Note: the PDK is modified. The flow below ran on IHP SG13G2 with a modified .lib file, in which the cells' delays, pin capacitances and power were randomly rescaled. The results are therefore not those of the original IHP SG13G2. The other PDK files (.lef, .gds, wire RC) are unchanged.

$ cat src/rtl/snake_pkg.sv
// Shared types and helpers for the snake body engine: direction encodings,
// FSM state type and default coordinate widths.
package snake_pkg;

    localparam int H_W_DEF = 5;
    localparam int V_W_DEF = 5;

    localparam logic [3:0] DIR_R = 4'b1000;
    localparam logic [3:0] DIR_L = 4'b0100;
    localparam logic [3:0] DIR_U = 4'b0010;
    localparam logic [3:0] DIR_D = 4'b0001;

    // state     | meaning
    // ST_INIT   | writing the initial body, one entry per cycle
    // ST_IDLE   | waiting for step / out_req (or a pending one)
    // ST_MOVE   | new head written, head pointer moved, length updated
    // ST_CHECK  | scanning body 1..length-1 against the new head
    // ST_STREAM | emitting segments head first over valid/ready
    // ST_DEAD   | collided; only streaming and reset are honoured
    typedef enum logic [2:0] {
        ST_INIT,
        ST_IDLE,
        ST_MOVE,
        ST_CHECK,
        ST_STREAM,
        ST_DEAD
    } state_e;

    function automatic logic [3:0] dir_opposite(input logic [3:0] d);
        logic [3:0] o;
        case (d)
            DIR_R:   o = DIR_L;
            DIR_L:   o = DIR_R;
            DIR_U:   o = DIR_D;
            DIR_D:   o = DIR_U;
            default: o = 4'b0000;
        endcase
        return o;
    endfunction

    function automatic logic is_onehot4(input logic [3:0] d);
        return (d != 4'b0000) && ((d & (d - 4'd1)) == 4'b0000);
    endfunction

endpackage

$ cat src/rtl/snake_ring_buf.sv
// Ring storage for the snake body; entry hp is the head, reads are relative
// to hp with an explicit modulo so MAX_LEN need not be a power of two.
module snake_ring_buf #(
    parameter int MAX_LEN = 64,
    parameter int IDX_W   = 6,
    parameter int D_W     = 10
) (
    input  logic             clk,
    input  logic             we_i,
    input  logic [IDX_W-1:0] waddr_i,
    input  logic [D_W-1:0]   wdata_i,
    input  logic [IDX_W-1:0] hp_i,
    input  logic [IDX_W-1:0] idx_i,
    output logic [D_W-1:0]   rdata_o
);

    logic [D_W-1:0] mem_q [MAX_LEN];
    logic [IDX_W:0]   sum;
    logic [IDX_W-1:0] raddr;

    always_comb begin
        sum = {1'b0, hp_i} + {1'b0, idx_i};
        if (sum >= (IDX_W+1)'(MAX_LEN)) begin
            sum = sum - (IDX_W+1)'(MAX_LEN);
        end
        raddr = sum[IDX_W-1:0];
    end

    always_ff @(posedge clk) begin
        if (we_i) begin
            mem_q[waddr_i] <= wdata_i;
        end
    end

    assign rdata_o = mem_q[raddr];

endmodule

$ cat src/rtl/snake_body_engine.sv
// Snake body store and mover: ring-buffer body, direction filtering, growth,
// wrap/wall handling, serial self-collision scan and valid/ready segment stream.
module snake_body_engine
    import snake_pkg::*;
#(
    parameter int H_MAX    = 31,
    parameter int V_MAX    = 23,
    parameter int H_W      = H_W_DEF,
    parameter int V_W      = V_W_DEF,
    parameter int MAX_LEN  = 64,
    parameter int LEN_W    = 7,
    parameter int INIT_LEN = 3,
    parameter int WRAP_EN  = 1
) (
    input  logic             clk,
    input  logic             DLY_RST,
    input  logic             step,
    input  logic [3:0]       way,
    input  logic             grow,
    input  logic             out_req,
    input  logic             seg_rdy,
    output logic             seg_vld,
    output logic [H_W-1:0]   seg_x,
    output logic [V_W-1:0]   seg_y,
    output logic             seg_last,
    output logic [LEN_W-1:0] length,
    output logic             collide,
    output logic             busy
);

    localparam int IDX_W = (MAX_LEN > 1) ? $clog2(MAX_LEN) : 1;
    localparam int D_W   = H_W + V_W;
    localparam logic [H_W-1:0] X0 = H_W'((H_MAX + 1) / 2);
    localparam logic [V_W-1:0] Y0 = V_W'((V_MAX + 1) / 2);
    localparam logic [H_W-1:0] XM = H_W'(H_MAX);
    localparam logic [V_W-1:0] YM = V_W'(V_MAX);

    state_e           state_q, state_d;
    logic [3:0]       dir_q;
    logic [IDX_W-1:0] hp_q;
    logic [LEN_W-1:0] len_q;
    logic [IDX_W-1:0] idx_q;
    logic [H_W-1:0]   hx_q;
    logic [V_W-1:0]   hy_q;
    logic             grow_q;
    logic             collide_q;
    logic             step_pend_q, out_pend_q;
    logic [3:0]       way_pend_q;
    logic             grow_pend_q;

    logic             eff_step, eff_out, eff_grow;
    logic [3:0]       eff_way, dir_nx;
    logic [H_W-1:0]   nx;
    logic [V_W-1:0]   ny;
    logic             off_grid, wall_hit;
    logic [IDX_W-1:0] hp_dec;
    logic             idx_last, init_last, hit;
    logic             busy_int;
    logic             we;
    logic [IDX_W-1:0] waddr;
    logic [D_W-1:0]   wdata, rdata;

    // A step arriving in IDLE wins over a latched one and brings its own way/grow.
    assign eff_step = step | step_pend_q;
    assign eff_out  = out_req | out_pend_q;
    assign eff_way  = step ? way  : way_pend_q;
    assign eff_grow = step ? grow : grow_pend_q;
    assign dir_nx   = (is_onehot4(eff_way) && (eff_way != dir_opposite(dir_q))) ? eff_way : dir_q;

    // U decreases y, D increases y (row 0 is the top of the grid).
    always_comb begin
        nx       = hx_q;
        ny       = hy_q;
        off_grid = 1'b0;
        case (dir_nx)
            DIR_R: if (hx_q == XM) begin nx = '0; off_grid = 1'b1; end else nx = hx_q + 1'b1;
            DIR_L: if (hx_q == '0) begin nx = XM; off_grid = 1'b1; end else nx = hx_q - 1'b1;
            DIR_U: if (hy_q == '0) begin ny = YM; off_grid = 1'b1; end else ny = hy_q - 1'b1;
            DIR_D: if (hy_q == YM) begin ny = '0; off_grid = 1'b1; end else ny = hy_q + 1'b1;
            default: ;
        endcase
        wall_hit = off_grid && (WRAP_EN == 0);
    end

    assign hp_dec    = (hp_q == '0) ? IDX_W'(MAX_LEN - 1) : hp_q - 1'b1;
    assign idx_last  = (LEN_W'(idx_q) == len_q - LEN_W'(1));
    assign init_last = (idx_q == IDX_W'(INIT_LEN - 1));
    assign hit       = (state_q == ST_CHECK) && (rdata == {hx_q, hy_q});

    assign we    = (state_q == ST_INIT) || (state_q == ST_MOVE);
    assign waddr = (state_q == ST_INIT) ? idx_q : hp_dec;
    assign wdata = (state_q == ST_INIT) ? {X0 - H_W'(idx_q), Y0} : {hx_q, hy_q};

    snake_ring_buf #(
        .MAX_LEN (MAX_LEN),
        .IDX_W   (IDX_W),
        .D_W     (D_W)
    ) u_ring (
        .clk     (clk),
        .we_i    (we),
        .waddr_i (waddr),
        .wdata_i (wdata),
        .hp_i    (hp_q),
        .idx_i   (idx_q),
        .rdata_o (rdata)
    );

    always_ff @(posedge clk or negedge DLY_RST) begin
        if (!DLY_RST) begin
            state_q <= ST_INIT;
        end else begin
            state_q <= state_d;
        end
    end

    always_comb begin
        state_d = state_q;
        case (state_q)
            ST_INIT:   if (init_last) state_d = ST_IDLE;
            ST_IDLE: begin
                if (eff_step)     state_d = wall_hit ? ST_DEAD : ST_MOVE;
                else if (eff_out) state_d = ST_STREAM;
            end
            ST_MOVE:   state_d = ST_CHECK;
            ST_CHECK: begin
                if (hit)           state_d = ST_DEAD;
                else if (idx_last) state_d = ST_IDLE;
            end
            ST_STREAM: if (seg_rdy && idx_last) state_d = collide_q ? ST_DEAD : ST_IDLE;
            ST_DEAD:   if (eff_out) state_d = ST_STREAM;
            default:   state_d = ST_INIT;
        endcase
    end

    always_comb begin
        busy_int = (state_q != ST_IDLE) && (state_q != ST_DEAD);
        seg_vld  = (state_q == ST_STREAM);
        seg_last = seg_vld && idx_last;
        seg_x    = seg_vld ? rdata[D_W-1:V_W] : '0;
        seg_y    = seg_vld ? rdata[V_W-1:0]   : '0;
        busy     = busy_int;
        length   = len_q;
        collide  = collide_q;
    end

    always_ff @(posedge clk or negedge DLY_RST) begin
        if (!DLY_RST) begin
            dir_q       <= DIR_R;
            hp_q        <= '0;
            len_q       <= '0;
            idx_q       <= '0;
            hx_q        <= X0;
            hy_q        <= Y0;
            grow_q      <= 1'b0;
            collide_q   <= 1'b0;
            step_pend_q <= 1'b0;
            out_pend_q  <= 1'b0;
            way_pend_q  <= 4'b0000;
            grow_pend_q <= 1'b0;
        end else begin
            if (busy_int && step) begin
                step_pend_q <= 1'b1;
                way_pend_q  <= way;
                grow_pend_q <= grow;
            end
            if (busy_int && out_req) begin
                out_pend_q <= 1'b1;
            end
            case (state_q)
                ST_INIT: begin
                    idx_q <= init_last ? '0 : idx_q + 1'b1;
                    if (init_last) len_q <= LEN_W'(INIT_LEN);
                end
                ST_IDLE: begin
                    if (eff_step) begin
                        dir_q       <= dir_nx;
                        step_pend_q <= 1'b0;
                        out_pend_q  <= eff_out;
                        if (wall_hit) begin
                            collide_q <= 1'b1;
                        end else begin
                            hx_q   <= nx;
                            hy_q   <= ny;
                            grow_q <= eff_grow;
                        end
                    end else if (eff_out) begin
                        out_pend_q <= 1'b0;
                        idx_q      <= '0;
                    end
                end
                ST_MOVE: begin
                    hp_q  <= hp_dec;
                    idx_q <= IDX_W'(1);
                    if (grow_q && (len_q < LEN_W'(MAX_LEN))) len_q <= len_q + 1'b1;
                end
                ST_CHECK: begin
                    idx_q <= idx_q + 1'b1;
                    if (hit) collide_q <= 1'b1;
                end
                ST_STREAM: begin
                    if (seg_rdy) idx_q <= idx_q + 1'b1;
                end
                ST_DEAD: begin
                    step_pend_q <= 1'b0;
                    if (eff_out) begin
                        out_pend_q <= 1'b0;
                        idx_q      <= '0;
                    end
                end
                default: ;
            endcase
        end
    end

endmodule

$ cat config.mk
export PLATFORM = ihp-sg13g2
export DESIGN_NAME = snake_body_engine
export DESIGN_NICKNAME = d
export VERILOG_FILES = /design/src/rtl/snake_pkg.sv /design/src/rtl/snake_ring_buf.sv /design/src/rtl/snake_body_engine.sv
export SDC_FILE = /design/constraint.sdc
export NUM_CORES = 1
export LEC_CHECK = 0
export BUFFER_PORTS_ARGS = -buffer_cell sg13g2_buf_1
export CORE_ASPECT_RATIO = 0.5
export CORE_MARGIN = 20
export CORE_UTILIZATION = 41
export DETAILED_ROUTE_END_ITERATION = 7
export LIB_FILES = /design/modified/sg13g2_stdcell_typ_1p20V_25C.lib
export PLACE_DENSITY = 0.55
export SLEW_MARGIN = 20
export SYNTH_ARGS = -nofsm -noshare
export SYNTH_HDL_FRONTEND = slang
export SYNTH_SLANG_ARGS = --single-unit
$ cat constraint.sdc
create_clock -name clk -period 4 [get_ports clk]
set_input_delay 0.4 -clock clk [delete_from_list [all_inputs] [get_ports clk]]
set_output_delay 0.4 -clock clk [all_outputs]
set_load 0.03 [all_outputs]
$ cat ihp-sg13g2_excerpts/config.mk
# From ihp-sg13g2/config.mk (excerpt)
# A value set with ?= is a default, which the design's own settings replace.
export DONT_USE_CELLS += \
sg13g2_lgcp_1 \
sg13g2_sighold \
sg13g2_slgcp_1 \
sg13g2_dfrbp_2
export IO_PLACER_V ?= Metal2
export IO_PLACER_H ?= Metal3
export MIN_ROUTING_LAYER    ?= Metal2
export MAX_ROUTING_LAYER    ?= Metal5
$ cat ihp-sg13g2_excerpts/tech.lef
# From ihp-sg13g2/lef/sg13g2_tech.lef (excerpt)
LAYER Metal2
  TYPE ROUTING ;
  DIRECTION VERTICAL ;
  PITCH 0.48 ;
  WIDTH 0.20 ;
END Metal2
LAYER Metal3
  TYPE ROUTING ;
  DIRECTION HORIZONTAL ;
  PITCH 0.42 ;
  WIDTH 0.20 ;
END Metal3
LAYER Metal4
  TYPE ROUTING ;
  DIRECTION VERTICAL ;
  PITCH 0.48 ;
  WIDTH 0.20 ;
END Metal4
LAYER Metal5
  TYPE ROUTING ;
  DIRECTION HORIZONTAL ;
  PITCH 0.42 ;
  WIDTH 0.20 ;
END Metal5
# From ihp-sg13g2/lef/sg13g2_stdcell.lef (excerpt)
SITE CoreSite
  CLASS CORE ;
  SIZE 0.48 BY 3.78 ;
END CoreSite
$ cat ihp-sg13g2_excerpts/setRC.tcl
# From ihp-sg13g2/setRC.tcl (excerpt)
# kohm/um and pF/um, for estimates until the routed wires are extracted.
set_layer_rc -layer Metal2 -resistance 2.53519E-03 -capacitance 1.69121E-04
set_layer_rc -layer Metal3 -resistance 1.54329E-03 -capacitance 1.82832E-04
set_layer_rc -layer Metal4 -resistance 6.31424E-04 -capacitance 1.66454E-04
set_layer_rc -layer Metal5 -resistance 6.84051E-04 -capacitance 8.57431E-05
set_wire_rc -signal -resistance 2.07259E-03 -capacitance 1.73072E-04
set_wire_rc -clock -resistance 2.48603E-03 -capacitance 1.44812E-04
$ cat ihp-sg13g2_excerpts/modified/cells.lib
/* modified .lib: these are not the original PDK's values */
/* An excerpt, not the whole library; the values are the modified ones that the flow read. It holds,
   for a selection of cell families, the type with the most instances after synthesis of run 1. Some
   cells of the worst setup path after synthesis of run 1 are included. Some of that path's arcs
   have their delay table, with only the index points near the path's slews and loads. Of an arc's
   conditions, only those that set its delay on the path are kept. Further tables are examples, with
   their first few index points only. Other cells, attributes and tables are omitted. */
/* /design/modified/sg13g2_stdcell_typ_1p20V_25C.lib (modified) */
library (sg13g2_stdcell_typ_1p20V_25C) {
  delay_model : table_lookup;
  capacitive_load_unit (1,pf);
  leakage_power_unit : "1pW";
  time_unit : "1ns";
  voltage_unit : "1V";
  nom_voltage : 1.2;
  power_lut_template (POWER_7x7ds1) {
    variable_1 : input_transition_time;
    variable_2 : total_output_net_capacitance;
  }
  lu_table_template (TIMING_DELAY_7x7ds1) {
    variable_1 : input_net_transition;
    variable_2 : total_output_net_capacitance;
  }
  power_lut_template (passive_POWER_7x1ds1) {
    variable_1 : input_transition_time;
  }
  cell (sg13g2_a21o_1) {
    area : 12.7008;
    pin (X) {
      direction : "output";
      function : "((A1*A2)+B1)";
      timing () {
        related_pin : "B1";
        timing_sense : positive_unate;
        timing_type : combinational;
        when : "(A1 * !A2)";
        cell_fall (TIMING_DELAY_7x7ds1) {
          index_1 ("0.0186, 0.0966, 0.174");
          index_2 ("0.001, 0.0234");
          values ( \
            "0.0748164, 0.128445", \
            "0.101717, 0.155654", \
            "0.121311, 0.176509" \
          );
        }
      }
    }
    pin (A1) {
      direction : "input";
      capacitance : 0.00271758;
    }
    pin (A2) {
      direction : "input";
      capacitance : 0.00280734;
    }
    pin (B1) {
      direction : "input";
      capacitance : 0.00263163;
    }
  }
  cell (sg13g2_a21oi_1) {
    area : 9.072;
    cell_leakage_power : 85.8578;
    pin (Y) {
      direction : "output";
      function : "!((A1*A2)+B1)";
    }
    pin (A1) {
      direction : "input";
      capacitance : 0.00301392;
    }
    pin (A2) {
      direction : "input";
      capacitance : 0.00304949;
    }
    pin (B1) {
      direction : "input";
      capacitance : 0.00287829;
    }
  }
  cell (sg13g2_and2_1) {
    area : 9.072;
    cell_leakage_power : 176.141;
    pin (X) {
      direction : "output";
      function : "(A*B)";
      timing () {
        related_pin : "A";
        timing_sense : positive_unate;
        timing_type : combinational;
        cell_rise (TIMING_DELAY_7x7ds1) {
          index_1 ("0.0186, 0.0966, 0.174");
          index_2 ("0.001, 0.0234");
          values ( \
            "0.051712, 0.105364", \
            "0.07682, 0.131231", \
            "0.0932966, 0.148352" \
          );
        }
      }
    }
    pin (A) {
      direction : "input";
      capacitance : 0.00284767;
    }
    pin (B) {
      direction : "input";
      capacitance : 0.00284045;
    }
  }
  cell (sg13g2_buf_1) {
    area : 7.2576;
    cell_leakage_power : 70.6029;
    pin (X) {
      direction : "output";
      function : "A";
    }
    pin (A) {
      direction : "input";
      capacitance : 0.00239919;
    }
  }
  cell (sg13g2_buf_4) {
    area : 14.5152;
    pin (X) {
      direction : "output";
      function : "A";
      timing () {
        related_pin : "A";
        timing_sense : positive_unate;
        timing_type : combinational;
        cell_fall (TIMING_DELAY_7x7ds1) {
          index_1 ("0.0186, 0.0966");
          index_2 ("0.001, 0.0936");
          values ( \
            "0.0599468, 0.12158", \
            "0.0958513, 0.158453" \
          );
        }
      }
    }
    pin (A) {
      direction : "input";
      capacitance : 0.00392428;
    }
  }
  cell (sg13g2_dfrbpq_1) {
    area : 48.9888;
    cell_leakage_power : 423.728;
    pin (Q) {
      direction : "output";
      function : "IQ";
      timing () {
        related_pin : "CLK";
        timing_sense : non_unate;
        timing_type : rising_edge;
        cell_rise (TIMING_DELAY_7x7ds1) {
          index_1 ("0.0186, 0.0966, 0.174");
          index_2 ("0.001, 0.0234");
          values ( \
            "0.0922241, 0.130718", \
            "0.114391, 0.153224", \
            "0.129536, 0.168297" \
          );
        }
      }
    }
    pin (CLK) {
      direction : "input";
      capacitance : 0.0025758;
      internal_power () {
        rise_power (passive_POWER_7x1ds1) {
          index_1 ("0.0186, 0.0966, 0.174");
          values ( \
            "0.0153551, 0.0148181, 0.0148548" \
          );
        }
      }
    }
    pin (D) {
      direction : "input";
      capacitance : 0.00132025;
    }
    pin (RESET_B) {
      direction : "input";
      capacitance : 0.00473059;
    }
    ff (IQ,IQN) {
      clear : "RESET_B'";
      clocked_on : "CLK";
      next_state : "D";
    }
  }
  cell (sg13g2_inv_1) {
    area : 5.4432;
    cell_leakage_power : 44.1022;
    pin (Y) {
      direction : "output";
      function : "!(A)";
      timing () {
        related_pin : "A";
        timing_sense : negative_unate;
        timing_type : combinational;
        cell_rise (TIMING_DELAY_7x7ds1) {
          index_1 ("0.0186, 0.0966, 0.174");
          index_2 ("0.001, 0.0234");
          values ( \
            "0.0187139, 0.0772562", \
            "0.0362484, 0.115915", \
            "0.045008, 0.146537" \
          );
        }
      }
    }
    pin (A) {
      direction : "input";
      capacitance : 0.00312552;
    }
  }
  cell (sg13g2_mux2_1) {
    area : 18.144;
    cell_leakage_power : 221.705;
    pin (X) {
      direction : "output";
      function : "(!S*A0)+(S*A1)";
      timing () {
        related_pin : "S";
        timing_sense : positive_unate;
        timing_type : combinational;
        when : "(!A0 * A1)";
        cell_fall (TIMING_DELAY_7x7ds1) {
          index_1 ("0.0186, 0.0966");
          index_2 ("0.001, 0.0234");
          values ( \
            "0.106066, 0.170621", \
            "0.135946, 0.200724" \
          );
        }
      }
      timing () {
        related_pin : "S";
        timing_sense : negative_unate;
        timing_type : combinational;
        when : "(A0 * !A1)";
        cell_fall (TIMING_DELAY_7x7ds1) {
          index_1 ("0.0186, 0.0966");
          index_2 ("0.001, 0.0234");
          values ( \
            "0.135835, 0.20059", \
            "0.168552, 0.233237" \
          );
        }
      }
      internal_power () {
        related_pin : "S";
        rise_power (POWER_7x7ds1) {
          index_1 ("0.0186, 0.0966, 0.174");
          index_2 ("0.001, 0.0234, 0.039");
          values ( \
            "0.0108014, 0.0112543, 0.011287", \
            "0.0106927, 0.0111226, 0.0111921", \
            "0.0106555, 0.0110012, 0.0110745" \
          );
        }
      }
    }
    pin (A0) {
      direction : "input";
      capacitance : 0.00333666;
    }
    pin (A1) {
      direction : "input";
      capacitance : 0.00346153;
    }
    pin (S) {
      direction : "input";
      capacitance : 0.00606037;
    }
  }
  cell (sg13g2_nand2_1) {
    area : 7.2576;
    cell_leakage_power : 57.6844;
    pin (Y) {
      direction : "output";
      function : "!(A*B)";
    }
    pin (A) {
      direction : "input";
      capacitance : 0.00334768;
    }
    pin (B) {
      direction : "input";
      capacitance : 0.00345462;
    }
  }
  cell (sg13g2_nand3_1) {
    area : 9.072;
    pin (Y) {
      direction : "output";
      function : "!(A*B*C)";
      timing () {
        related_pin : "C";
        timing_sense : negative_unate;
        timing_type : combinational;
        cell_fall (TIMING_DELAY_7x7ds1) {
          index_1 ("0.0186, 0.0966");
          index_2 ("0.001, 0.0234");
          values ( \
            "0.0485784, 0.163636", \
            "0.070459, 0.190199" \
          );
        }
      }
    }
    pin (A) {
      direction : "input";
      capacitance : 0.00334053;
    }
    pin (B) {
      direction : "input";
      capacitance : 0.00349101;
    }
    pin (C) {
      direction : "input";
      capacitance : 0.00345584;
    }
  }
  cell (sg13g2_nor2_1) {
    area : 7.2576;
    cell_leakage_power : 90.3866;
    pin (Y) {
      direction : "output";
      function : "!(A+B)";
      timing () {
        related_pin : "A";
        timing_sense : negative_unate;
        timing_type : combinational;
        cell_rise (TIMING_DELAY_7x7ds1) {
          index_1 ("0.0186, 0.0966");
          index_2 ("0.001, 0.0234, 0.039");
          values ( \
            "0.0243298, 0.100292, 0.152364", \
            "0.0380541, 0.118343, 0.17059" \
          );
        }
      }
      internal_power () {
        related_pin : "B";
        rise_power (POWER_7x7ds1) {
          index_1 ("0.0186, 0.0966");
          index_2 ("0.001, 0.0234");
          values ( \
            "0.00283408, 0.00336417", \
            "0.00272824, 0.0030428" \
          );
        }
      }
    }
    pin (A) {
      direction : "input";
      capacitance : 0.00377044;
    }
    pin (B) {
      direction : "input";
      capacitance : 0.00361963;
    }
  }
  cell (sg13g2_o21ai_1) {
    area : 9.072;
    cell_leakage_power : 117.775;
    pin (Y) {
      direction : "output";
      function : "!((A1+A2)*B1)";
      timing () {
        related_pin : "A1";
        timing_sense : negative_unate;
        timing_type : combinational;
        cell_rise (TIMING_DELAY_7x7ds1) {
          index_1 ("0.0186, 0.0966, 0.174");
          index_2 ("0.001, 0.0234");
          values ( \
            "0.0561469, 0.187847", \
            "0.0800926, 0.215067", \
            "0.0956626, 0.238363" \
          );
        }
      }
    }
    pin (A1) {
      direction : "input";
      capacitance : 0.00350641;
    }
    pin (A2) {
      direction : "input";
      capacitance : 0.00347422;
    }
    pin (B1) {
      direction : "input";
      capacitance : 0.00333802;
    }
  }
  cell (sg13g2_or2_1) {
    area : 9.072;
    cell_leakage_power : 89.6181;
    pin (X) {
      direction : "output";
      function : "(A+B)";
    }
    pin (A) {
      direction : "input";
      capacitance : 0.00323406;
    }
    pin (B) {
      direction : "input";
      capacitance : 0.00300923;
    }
  }
  cell (sg13g2_or3_1) {
    area : 12.7008;
    pin (X) {
      direction : "output";
      function : "(A+B+C)";
      timing () {
        related_pin : "A";
        timing_sense : positive_unate;
        timing_type : combinational;
        cell_fall (TIMING_DELAY_7x7ds1) {
          index_1 ("0.0186, 0.0966");
          index_2 ("0.001, 0.0234");
          values ( \
            "0.0718011, 0.112271", \
            "0.0863854, 0.126939" \
          );
        }
      }
    }
    pin (A) {
      direction : "input";
      capacitance : 0.00339844;
    }
    pin (B) {
      direction : "input";
      capacitance : 0.0033112;
    }
    pin (C) {
      direction : "input";
      capacitance : 0.00314803;
    }
  }
  cell (sg13g2_tiehi) {
    area : 7.2576;
    cell_leakage_power : 42.9689;
    pin (L_HI) {
      direction : "output";
      function : "1";
    }
  }
  cell (sg13g2_xnor2_1) {
    area : 14.5152;
    cell_leakage_power : 214.244;
    pin (Y) {
      direction : "output";
      function : "!(A^B)";
      timing () {
        related_pin : "B";
        timing_sense : positive_unate;
        timing_type : combinational;
        when : "A";
        cell_fall (TIMING_DELAY_7x7ds1) {
          index_1 ("0.0186, 0.0966, 0.174");
          index_2 ("0.001, 0.0234, 0.039");
          values ( \
            "0.0525161, 0.119129, 0.165573", \
            "0.0758893, 0.144263, 0.190868", \
            "0.091066, 0.160285, 0.206873" \
          );
        }
      }
    }
    pin (A) {
      direction : "input";
      capacitance : 0.00770185;
    }
    pin (B) {
      direction : "input";
      capacitance : 0.00697098;
    }
  }
}
The following results are with the modified .lib, not the original.
# [Use of the excerpt's cells after synthesis of run 1]
[synth_cell_usage] cell_type="dfrbpq_1" count=685 area_um2=33557.3
[synth_cell_usage] cell_type="mux2_1" count=410 area_um2=7439.0
[synth_cell_usage] cell_type="nor2_1" count=359 area_um2=2605.5
[synth_cell_usage] cell_type="a21oi_1" count=272 area_um2=2467.6
[synth_cell_usage] cell_type="nand2_1" count=194 area_um2=1408.0
[synth_cell_usage] cell_type="buf_1" count=190 area_um2=1378.9
[synth_cell_usage] cell_type="o21ai_1" count=177 area_um2=1605.7
[synth_cell_usage] cell_type="xnor2_1" count=36 area_um2=522.5
[synth_cell_usage] cell_type="inv_1" count=27 area_um2=147.0
[synth_cell_usage] cell_type="and2_1" count=26 area_um2=235.9
[synth_cell_usage] cell_type="buf_4" count=18 area_um2=261.3
[synth_cell_usage] cell_type="nand3_1" count=17 area_um2=154.2
[synth_cell_usage] cell_type="a21o_1" count=10 area_um2=127.0
[synth_cell_usage] cell_type="or2_1" count=6 area_um2=54.4
[synth_cell_usage] cell_type="or3_1" count=3 area_um2=38.1
[synth_cell_usage] cell_type="tiehi" count=1 area_um2=7.3
[synth_cell_usage] cell_type="other types (20)" count=452 area_um2=9439.5
[synth_cell_usage] cell_type="all cells" count=2883 area_um2=61449.3

# [Cell delays on the worst setup path before layout of run 1]
# OpenSTA, ideal clock, no wires.
[synth_launch] kind="input-to-reg" input_arrival_ns=0.4000
[synth_path_arcs] cell_type="buf_2" pins="A to X" edges="rise to rise" in_slew_ns=0.0000 load_cap_pF=0.0413 arc_delay_ns=0.1043 t_out_ns=0.5043
[synth_path_arcs] cell_type="mux2_1" pins="S to X" edges="rise to fall" in_slew_ns=0.0895 load_cap_pF=0.0027 arc_delay_ns=0.1706 t_out_ns=0.6749
[synth_path_arcs] cell_type="buf_2" pins="A to X" edges="fall to fall" in_slew_ns=0.0336 load_cap_pF=0.0207 arc_delay_ns=0.0908 t_out_ns=0.7656
[synth_path_arcs] cell_type="or3_1" pins="A to X" edges="fall to fall" in_slew_ns=0.0428 load_cap_pF=0.0034 arc_delay_ns=0.0807 t_out_ns=0.8463
[synth_path_arcs] cell_type="mux2_1" pins="A1 to X" edges="fall to fall" in_slew_ns=0.0192 load_cap_pF=0.0033 arc_delay_ns=0.1028 t_out_ns=0.9491
[synth_path_arcs] cell_type="mux2_1" pins="A0 to X" edges="fall to fall" in_slew_ns=0.0354 load_cap_pF=0.0093 arc_delay_ns=0.1289 t_out_ns=1.0780
[synth_path_arcs] cell_type="a21o_1" pins="B1 to X" edges="fall to fall" in_slew_ns=0.0518 load_cap_pF=0.0027 arc_delay_ns=0.0904 t_out_ns=1.1684
[synth_path_arcs] cell_type="buf_2" pins="A to X" edges="fall to fall" in_slew_ns=0.0226 load_cap_pF=0.0180 arc_delay_ns=0.0823 t_out_ns=1.2507
[synth_path_arcs] cell_type="mux2_1" pins="S to X" edges="fall to fall" in_slew_ns=0.0388 load_cap_pF=0.0027 arc_delay_ns=0.1188 t_out_ns=1.3696
[synth_path_arcs] cell_type="buf_2" pins="A to X" edges="fall to fall" in_slew_ns=0.0348 load_cap_pF=0.0210 arc_delay_ns=0.0918 t_out_ns=1.4614
[synth_path_arcs] cell_type="nor2_1" pins="A to Y" edges="fall to rise" in_slew_ns=0.0433 load_cap_pF=0.0036 arc_delay_ns=0.0376 t_out_ns=1.4990
[synth_path_arcs] cell_type="nand3_1" pins="C to Y" edges="rise to fall" in_slew_ns=0.0307 load_cap_pF=0.0038 arc_delay_ns=0.0662 t_out_ns=1.5652
[synth_path_arcs] cell_type="buf_4" pins="A to X" edges="fall to fall" in_slew_ns=0.0562 load_cap_pF=0.0193 arc_delay_ns=0.0895 t_out_ns=1.6548
[synth_path_arcs] cell_type="nor4_1" pins="D to Y" edges="fall to rise" in_slew_ns=0.0297 load_cap_pF=0.0071 arc_delay_ns=0.0856 t_out_ns=1.7404
[synth_path_arcs] cell_type="mux2_1" pins="A0 to X" edges="rise to rise" in_slew_ns=0.1057 load_cap_pF=0.0036 arc_delay_ns=0.1211 t_out_ns=1.8615
[synth_path_arcs] cell_type="nand2_1" pins="B to Y" edges="rise to fall" in_slew_ns=0.0343 load_cap_pF=0.0069 arc_delay_ns=0.0556 t_out_ns=1.9171
[synth_path_arcs] cell_type="xnor2_1" pins="B to Y" edges="fall to fall" in_slew_ns=0.0736 load_cap_pF=0.0013 arc_delay_ns=0.0700 t_out_ns=1.9871
[synth_capture] arrival_time_ns=1.9871 required_time_ns=3.9298 slack_ns=1.9427

The following results are with the modified .lib, not the original.
==> flow_summary.toml, run 1 <==
[outcome]
status = "finished, violations left"
violations = "fanout limit"

[clock_network]
root_buffer = "buf_16"
clkLatencyLatePin_ps = 350
cts_max_path_buffers = 3
ctsHtreeMaxLevel = 4
cts_tree = "built"
clk_pin_slew_ps = 30
hold_buffers = 0
clock_sinks = 685
cts_resized = 0
postCtsSetupRepairBufs = 0
numCtsBuffers = 103

[worst_setup_path]
critPathMaxStageDelay_ps = 530
cp_max_fo = 8
cp_common_cell = "buf_1"
slowest_stage = "xor2_1"
startpoint_type = "flop"
worst_ep_arrival_time_ps = 2980
end_kind = "primary output"
critPathLaunch = "hp_q[0]"
crit_cells = 11
path_class = "reg -> out"
crit_chain = "buf_1, xor2_1, buf_8, buf_2, buf_1, mux4_1, mux2_1, mux2_1, mux4_1, and2_1, buf_1"
path_delay_family = "multiplexers"
r2r_slack_ps = 1000
worstPathRequired_ps = 3600
path_buf_inv = 5
r2r_cells = 14
reg2reg_from = "hp_q[0]"

[floorplanning]
core-area_mm2 = 0.147
fp-row-count = 71
tap_cells = 0
start_util_pct = 41.8
ios = 31
die_w_um = 588
dieArea_mm2 = 0.184
die_h_um = 314

[route]
antenna_left = 0
firstDrtPassIters = 4
drtIter0Drc = 967
vias_per_cell = 6.10
routed-via-count = 22300
wire_per_inst_um = 35.1
drc_errors = 0
drt-total-wl_um = 128000

[finish]
diodes = 0
fin_cells = 3650
syn2layout_area_growth_pct = 15.1
nets = 3651
drive_gt1_share_pct = 4.33

[sta]
fin_setup_tns_ps = 0
tightest_slew_ps = 920
max_slew_margin_pct = 63.3
layout_min_cycle_time_ps = 3380
fmax_mhz = 296
drv_fanout = 1
fin_worst_skew_ps = 21.4
finalCritPeriodShare_pct = 84.5
setup_viol_count_final = 0
layout_setup_ws_ps = 618
rsz0062_at_grt = "false"
maxSlewViolCount = 0
hold_viol = 0
hold_slack_ps = 177

[power_and_ir_drop]
pwr-share-seq_pct = 41.8
p_clk_share_pct = 22.2
p_int_mw = 31.7
p_sw_mw = 9.42
powerDensity_mw_per_mm2 = 581
leakage_nw = 3900
vdd_drop_max_uv = 13100
sw_frac_of_total_pct = 22.9
pwr-share-comb_pct = 36.1
total_power_mw = 41.1

[synthesis]
ys_types = 36
yosysSeqAreaShare_pct = 54.6
synth.avg_cell_area_um2 = 21.3
yosys.area_share.simple_pct = 9.20
synth_mux_area_share_pct = 22.0
netlist.area_leader.share_pct = 54.6
ys_seq_elements = 685
synthXorXnorAreaFrac_pct = 1.30
synth_comb_area_leader = "multiplexers"
synth_top_area_cell = "dfrbpq_1"
synth-warning-count = 1
syn_area_mm2 = 0.0615
synth_compound_area_share_pct = 7.41
syn_inst = 2883
ys_top_cells_by_area = "dfrbpq_1 (55%), mux2_1 (12%), mux4_1 (9.9%)"
yosys_most_used_dff = "dfrbpq_1"

[grt]
grt_max_degree = 17
grt-ovfl-total = 0
grt-busiest-layer = "Metal2"
use_metal4_pct = 0.0497
use_metal3_pct = 17.1
grt_use_metal2_pct = 18.5
grtUsageTotal_pct = 8.93
antenna_found_initial = 0
grt_pass1_wl_um = 188000
grt_pass1_vias = 23800

[run]
drv_cap = 0

[placement]
pre_cts_slack_ps = 993
dp_hpwl_um = 99100
post-place-cells = 3536
routabilityCongestion = 0.478
port_buffers = 30

[worst_hold_path]
min-delay-start = "u_ring.mem_q[29][3]"
hp-class = "reg -> reg"
min_path_cells = 2
==> worst register-to-register path, stage by stage, from the launching register on <==
cell      delay [ps]
dfrbpq_1         110
buf_1            170
xor2_1           530
buf_8            220
buf_2            200
buf_1            220
mux4_1           290
mux2_1           190
mux2_1           190
mux4_1           290
xor2_1           110
and2_1            90
nand4_1          130
o21ai_1          110
nand3_1           70
==> state kept, by name, indices dropped and copies added (netlist names) <==
register and count:
collide 1, dir_q 4, grow_pend_q 1, grow_q 1, hp_q 6, hx_q 5, hy_q 5, idx_q 6
length 7, out_pend_q 1, state_q 3, step_pend_q 1, u_ring.mem_q 640, way_pend_q 4
==> Yosys cell counts, types with 4 or more instances <==
library cell	instances
buf_4	18
nor4_1	16
dfrbpq_1	685
a21oi_1	272
nand4_1	12
nand2b_1	13
or2_1	6
xor2_1	19
a22oi_1	22
nor2_1	359
o21ai_1	177
and4_1	4
inv_1	27
buf_2	107
nand2_1	194
and2_1	26
nor3_1	27
buf_1	190
xnor2_1	36
nand3_1	17
mux4_1	160
nand3b_1	5
a221oi_1	7
mux2_1	410
buf_8	19
nor2b_1	29
a21o_1	10
==> placed cells by master (no fill, tap or decap), types with 3 or more instances in the layout <==
cell / n
a21o_1: 10
a21oi_1: 272
a221oi_1: 7
a22oi_1: 22
and2_1: 26
and4_1: 4
buf_1: 313
buf_16: 113
buf_2: 29
buf_4: 5
buf_8: 5
dfrbpq_1: 685
inv_1: 27
mux2_1: 410
mux4_1: 160
nand2_1: 194
nand2b_1: 13
nand3_1: 17
nand3b_1: 5
nand4_1: 12
nor2_1: 359
nor2b_1: 29
nor3_1: 27
nor4_1: 16
o21ai_1: 177
or2_1: 6
or3_1: 3
tiehi: 640
xnor2_1: 36
xor2_1: 19
==> layer usage <==
metal / routed length [um] / vias to the layer above / share of wire [%]
Metal1: - / 11700 / -
Metal2: 59800 / 10400 / 47
Metal3: 66700 / 215 / 52
Metal4: 1210 / 8 / 0.94
Metal5: 393 / - / 0.31
==> cells by family (layout without fill, tap and decap cells) <==
kind of cell           Yosys count  after routing
XOR/XNOR                        55             55
AND/OR/NAND/NOR                719            719
other                            1            640
multiplexers                   570            570
buffers and inverters          364            492
flip-flops                     685            685
AO/OA/AOI/OAI                  489            489
==> power by group through the flow <==
stage	Combinational (mW)	Sequential, mW	Clock, mW
floorplan	12.4	16.9	0
global placement	14.7	17.2	0
detailed placement	14.8	17.3	0
CTS	14.9	17.2	9.17
global route	15.7	17.3	9.42
finish	14.8	17.2	9.12
==> worst paths after layout <==
| path | to |
|---|---|
| worst max register to register | state_q[1] |
| worst max-delay path | seg_x[4] |
| worst min-delay path | u_ring.mem_q[29][3] |
| worst min register to register | u_ring.mem_q[29][3] |
| max in group asynchronous | length[6] |
| min in group asynchronous | length[3] |
==> cell type report <==
class / instances / area [um^2]
inverter: 27 / 147
multi-input combinational: 1833 / 24500
fill: 8066 / 76100
sequential: 685 / 33600
timing repair buffer: 351 / 2700
clock buffer: 114 / 5150
tie: 640 / 4640
==> per-stage QoR <==
step           util (%)  area, um^2
2_1_floorplan         -       66100
3_3_place_gp       44.7       65600
3_5_place_dp       44.7       65600
4_1_cts            48.2       70700
5_1_grt            48.2       70700
6_report           48.2       70700
Note: power is estimated with default switching activity, not from simulation.
==> inputs of run 2 (changes only) <==
--- a/config.mk
+++ b/config.mk
@@ -5,13 +5,14 @@
 export SDC_FILE = /design/constraint.sdc
 export NUM_CORES = 1
 export LEC_CHECK = 0
+export ABC_AREA = 1
 export BUFFER_PORTS_ARGS = -buffer_cell sg13g2_buf_1
 export CORE_ASPECT_RATIO = 0.5
 export CORE_MARGIN = 20
 export CORE_UTILIZATION = 41
 export DETAILED_ROUTE_END_ITERATION = 7
 export LIB_FILES = /design/modified/sg13g2_stdcell_typ_1p20V_25C.lib
-export PLACE_DENSITY = 0.55
+export PLACE_DENSITY = 0.54
 export SLEW_MARGIN = 20
 export SYNTH_ARGS = -nofsm -noshare
 export SYNTH_HDL_FRONTEND = slang
==> constraint.sdc (replaced) <==
create_clock -name clk -period 3.5 [get_ports clk]
set_input_delay 0.35 -clock clk [delete_from_list [all_inputs] [get_ports clk]]
set_output_delay 0.35 -clock clk [all_outputs]
set_load 0.03 [all_outputs]
The following results are with the modified .lib, not the original.
==> run 2 against run 1 <==
  * The run still ends with fanout limit unresolved
  * Sequential cell count stayed put
  * Synthesized cell count is 71% higher
  * Critical path depth is 8 higher
  * Via count is 44% higher
==> flow_summary.toml, run 2 <==
[sta]
setup_viol_count_final = 0
fin_setup_tns_ps = 0
tightest_slew_ps = 932
finalCritPeriodShare_pct = 82.2
drv_fanout = 1
layout_min_cycle_time_ps = 2880
max_slew_margin_pct = 62.8
maxSlewViolCount = 0
hold_viol = 0
fin_worst_skew_ps = 16.9
rsz0062_at_grt = "false"
fmax_mhz = 348

[grt]
grt_pass1_vias = 33100
grt-ovfl-total = 0
antenna_found_initial = 0
grt_max_degree = 17
grt_pass1_wl_um = 234000
grtUsageTotal_pct = 9.43

[clock_network]
hold_buffers = 0
root_buffer = "buf_16"
cts_tree = "built"
cts_max_path_buffers = 3
clock_sinks = 685
ctsHtreeMaxLevel = 4
numCtsBuffers = 103
postCtsSetupRepairBufs = 0
clk_pin_slew_ps = 20
cts_resized = 0
clkLatencyLatePin_ps = 360

[finish]
syn2layout_area_growth_pct = 10.7
final_cell_mix = "nor2_1 (1739), a21oi_1 (705), dfrbpq_1 (685)"
diodes = 0
drive_gt1_share_pct = 7.06
nets = 5820
largest_register_ffs = 640
fillers = 10500
top_register = "u_ring.mem_q"
final_common_cell = "nor2_1"

[synthesis]
synth_most_common_cell = "nor2_1"
syn_area_mm2 = 0.0711
syn_inst = 4929
synth-warning-count = 1
ys_types = 35
ys_top_cells_by_count = "nor2_1 (1739), a21oi_1 (705), dfrbpq_1 (685), nor3_1 (346), inv_1 (313)"
yosys_most_used_dff = "dfrbpq_1"
yosysSeqAreaShare_pct = 47.2
synth_top_area_cell = "dfrbpq_1"
netlist.area_leader.share_pct = 47.2
ys_top_cells_by_area = "dfrbpq_1 (47%), nor2_1 (18%), a21oi_1 (9.0%)"
synth.avg_cell_area_um2 = 14.4
ys_seq_elements = 685

[route]
drtIter0Drc = 1513
firstDrtPassIters = 5
routed-via-count = 32100
drt-total-wl_um = 154000
antenna_left = 0
wire_per_inst_um = 26.5
vias_per_cell = 5.51
drc_errors = 0

[placement]
port_buffers = 30
routabilityCongestion = 0.466
dp_hpwl_um = 120000

[run]
drv_cap = 0

[floorplanning]
ios = 31
tap_cells = 0
core-area_mm2 = 0.171
die_h_um = 334
dieArea_mm2 = 0.210
start_util_pct = 41.5
fp-row-count = 77
die_w_um = 629

[worst_hold_path]
min_path_cells = 3
hp-class = "in -> reg"

[outcome]
status = "finished, violations left"
violations = "fanout limit"

[worst_setup_path]
startpoint_type = "flop"
path_class = "reg -> out"
worst_ep_arrival_time_ps = 2530
worstPathRequired_ps = 3150
r2r_cells = 26
cp_max_fo = 8
end_kind = "primary output"
==> run 2: changes by cell type in the layout (fill, tap and decap cells not counted), moves of 216 or more <==
cell / before / now
nor2_1: 359 / 1739
buf_1: 313 / 529
inv_1: 27 / 313
nor3_1: 27 / 346
mux2_1: 410 / 1
nor2b_1: 29 / 297
a21oi_1: 272 / 705
==> run 2: area by class of cell <==
class	count	area, um^2	area share (%)
multi-input cells	3502	29400	37.4
repair buffers	552	4060	5.16
flip-flops and latches	685	33600	42.7
inverters	326	1830	2.33
clock buffers	114	5150	6.55
tie cells	640	4640	5.90
==> run 2: metal layers <==
metal	global-route usage [%]	vias to the layer above	wire length, um
Metal1	-	17100	-
Metal2	20.5	14500	73300
Metal3	17.4	422	77700
Metal4	0.0590	6	3240
Metal5	0.0318	-	210
==> run 2: cells by family after synthesis <==
family / synth area share (%)
AO/OA/AOI/OAI: 10.0
XOR/XNOR: 0.409
other: 0.0102
AND/OR/NAND/NOR: 31.0
multiplexers: 0.0255
buffers and inverters: 11.4
flip-flops: 47.2
==> run 2: final timing paths <==
| kind | startpoint | to | slack (ps) |
|---|---|---|---|
| max | hp_q[0] | seg_y[3] | 620 |
| min | grow | grow_pend_q | 150 |
| min in group asynchronous | DLY_RST | grow_pend_q | 200 |
| max reg2reg | hp_q[0] | state_q[2] | 1030 |
| max in group asynchronous | DLY_RST | hx_q[0] | 2450 |
| min reg2reg | u_ring.mem_q[62][8] | u_ring.mem_q[62][8] | 180 |
==> run 2: critical path, cell delays in order, from the launching register on <==
cell      delay (ps)
dfrbpq_1         180
inv_8             40
nor2b_2          110
buf_1            240
buf_1            260
buf_1            230
buf_1            220
buf_1            190
nor3_1            40
nor2_1            40
nor2_1            20
nor2_1            30
nor2_1            40
nor3_1           110
nor3_1            80
nor2_2            80
nor2_2            40
nor2_2            40
nor2_1            20
buf_1            130
==> run 2: stage by stage <==
step                      instances  hold WS [ps]  utilization [%]  setup WS (ps)  cell area, um^2
after CTS                      5819          50.0             45.9            481            78700
after global placement         5705           171             42.9            959            73500
after detailed placement       5705           173             42.9            929            73500
after global routing           5819          64.2             45.9            288            78700
final                          5819           148             45.9            623            78700
after floorplan                5568           166                -           1990            75700
Power of run 2 is left out: the tool's default activity adds up to more than one toggle a clock period on the data nets, which glitch-free logic cannot reach.
==> inputs of run 3 (changes only) <==
--- a/config.mk
+++ b/config.mk
@@ -12,7 +12,7 @@
 export CORE_UTILIZATION = 41
 export DETAILED_ROUTE_END_ITERATION = 7
 export LIB_FILES = /design/modified/sg13g2_stdcell_typ_1p20V_25C.lib
-export PLACE_DENSITY = 0.54
+export PLACE_DENSITY = 0.56
 export SLEW_MARGIN = 20
 export SYNTH_ARGS = -nofsm -noshare
 export SYNTH_HDL_FRONTEND = slang
==> constraint.sdc (replaced) <==
create_clock -name clk -period 2.55 [get_ports clk]
set_input_delay 0.255 -clock clk [delete_from_list [all_inputs] [get_ports clk]]
set_output_delay 0.255 -clock clk [all_outputs]
set_load 0.03 [all_outputs]
The following results are with the modified .lib, not the original.
==> run 3 against run 2 <==
  * The run still ends with fanout limit unresolved
  * First-iteration DRC count is 13% lower
  * Die area stayed put
  * Final area is 1.7% higher
  * Sequential cell count stayed put
  * Worst setup slack worse by 380 ps
  * Register-to-register slack worse by 500 ps
  * Global-route usage is 0.059 points higher
  * Sequential share of layout area is 0.73 points lower
  * Core utilization is 0.80 points higher
  * Critical path depth is 1 lower
  * Critical path type unchanged
  * Clock skew is 0.73 ps higher
  * Hold slack better by 19 ps
==> flow_summary.toml, run 3 (synthesis results as in run 2) <==
[clock_network]
numCtsBuffers = 103
clkLatencyLatePin_ps = 360
cts_tree = "built"
clk_pin_slew_ps = 20
ctsHtreeMaxLevel = 4
root_buffer = "buf_16"
cts_max_path_buffers = 3
clock_sinks = 685

[worst_setup_path]
worst_ep_arrival_time_ps = 2050
cp_max_fo = 8
reg2reg_from = "state_q[2]"
startpoint_type = "flop"
crit_end = "seg_x[4]"
worstPathRequired_ps = 2300
end_kind = "primary output"
r2r_cells = 13
critPathLaunch = "idx_q[2]"
r2r_slack_ps = 530
r2r-end = "u_ring.mem_q[58][7]"
path_class = "reg -> out"

[route]
antenna_left = 0
wl_metal4_um = 3580
firstDrtPassIters = 6
vias_per_cell = 5.52
drc_errors = 0
drtIter0Drc = 1320
routed-wl-metal3_um = 78400
wire_per_inst_um = 26.3
routed-via-count = 32700
drt-total-wl_um = 156000
wl_metal2_um = 73500

[placement]
post-place-cells = 5795
dp_hpwl_um = 121000
routabilityCongestion = 0.494
pre_cts_slack_ps = 355
port_buffers = 30

[sta]
fmax_mhz = 434
layout_setup_ws_ps = 244
fin_worst_skew_ps = 17.6
setup_viol_count_final = 0
rsz0062_at_grt = "false"
drv_fanout = 1
hold_slack_ps = 167
maxSlewViolCount = 0
hold_viol = 0
layout_min_cycle_time_ps = 2310
max_slew_margin_pct = 77.5
fin_setup_tns_ps = 0
tightest_slew_ps = 563
finalCritPeriodShare_pct = 90.4

[floorplanning]
fp-row-count = 77
tap_cells = 0
ios = 31
dieArea_mm2 = 0.210
start_util_pct = 41.5
die_w_um = 629
core-area_mm2 = 0.171
die_h_um = 334

[finish]
fillers = 10500
nets = 5920
top_register = "u_ring.mem_q"
diodes = 0
fin_cells = 5919
syn2layout_area_growth_pct = 12.6
largest_register_ffs = 640
final_cell_mix = "nor2_1 (1737), a21oi_1 (705), dfrbpq_1 (684)"
drive_gt1_share_pct = 8.95
final_common_cell = "nor2_1"

[grt]
grtUsageTotal_pct = 9.49
grt_pass1_wl_um = 235000
grt_pass1_vias = 33200
antenna_found_initial = 0
grt-ovfl-total = 0
grt_max_degree = 17

[outcome]
violations = "fanout limit"
status = "finished, violations left"

[worst_hold_path]
hp-class = "in -> reg"

[run]
drv_cap = 0
-- run 3: cell types whose count changed in the layout (fill, tap and decap cells not counted), sizes merged --
cell         previous run  this run
buf                   666       760
dlygate4sd3             0         6
-- run 3: worst min-delay path by stage --
stage                             start                   to  cells after the start
floorplan            u_ring.mem_q[0][0]   u_ring.mem_q[0][0]                      2
CTS                             seg_rdy           state_q[0]                      5
finish                          seg_rdy           state_q[0]                      5
global placement    u_ring.mem_q[45][9]  u_ring.mem_q[45][9]                      2
detailed placement  u_ring.mem_q[13][0]  u_ring.mem_q[13][0]                      2
global route                    seg_rdy           state_q[0]                      5
-- run 3: worst max-delay path: stages (launching register included) --
cell      delay (ps)
dfrbpq_1         200
inv_4             80
nor2_2            80
nor2_1            40
nor2b_2           70
nor2_2           140
buf_8            140
buf_2            140
buf_1            140
nor2_1            40
nor2_1            70
nor2_1            30
nor2_1            40
nor2_1            20
nor2_1           120
nor2_2            60
nor2_1            90
nor2_1            50
buf_1            130
-- run 3: cell type report --
| cell class | count | area, um^2 | area share [%] |
|---|---|---|---|
| Sequential cell | 685 | 33600 | 41.9 |
| Multi-Input combinational cell | 3502 | 29400 | 36.8 |
| Timing Repair Buffer | 652 | 5400 | 6.75 |
| Clock buffer | 114 | 5150 | 6.43 |
| Tie cell | 640 | 4640 | 5.80 |
| Inverter | 326 | 1840 | 2.30 |
-- run 3: repair_timing --
| item | in CTS | in global routing |
|---|---|---|
| hold buffers | 6 | 0 |
| resized for setup | 17 | 42 |
| endpoints found under the setup margin | 10 | 10 |
| setup buffers | 0 | 4 |
| endpoints found under the hold margin | 7 | 0 |
| pin swaps | 0 | 2 |
| cloned | 0 | 0 |
-- run 3: layer usage --
layer	part of all wire, %	vias to the layer above	GRT usage [%]
Metal1	-	17400	-
Metal2	47	14800	20.6
Metal3	50	512	17.4
Metal4	2.3	12	0.138
Metal5	0.11	-	0
-- run 3: per-stage QoR --
step | area, um^2 | util, %
global route | 80000 | 46.7
CTS | 79900 | 46.6
detailed placement | 74600 | 43.5
floorplan | 75700 | -
finish | 80000 | 46.7
global placement | 74600 | 43.5
Power of run 3 is left out for the same reason.
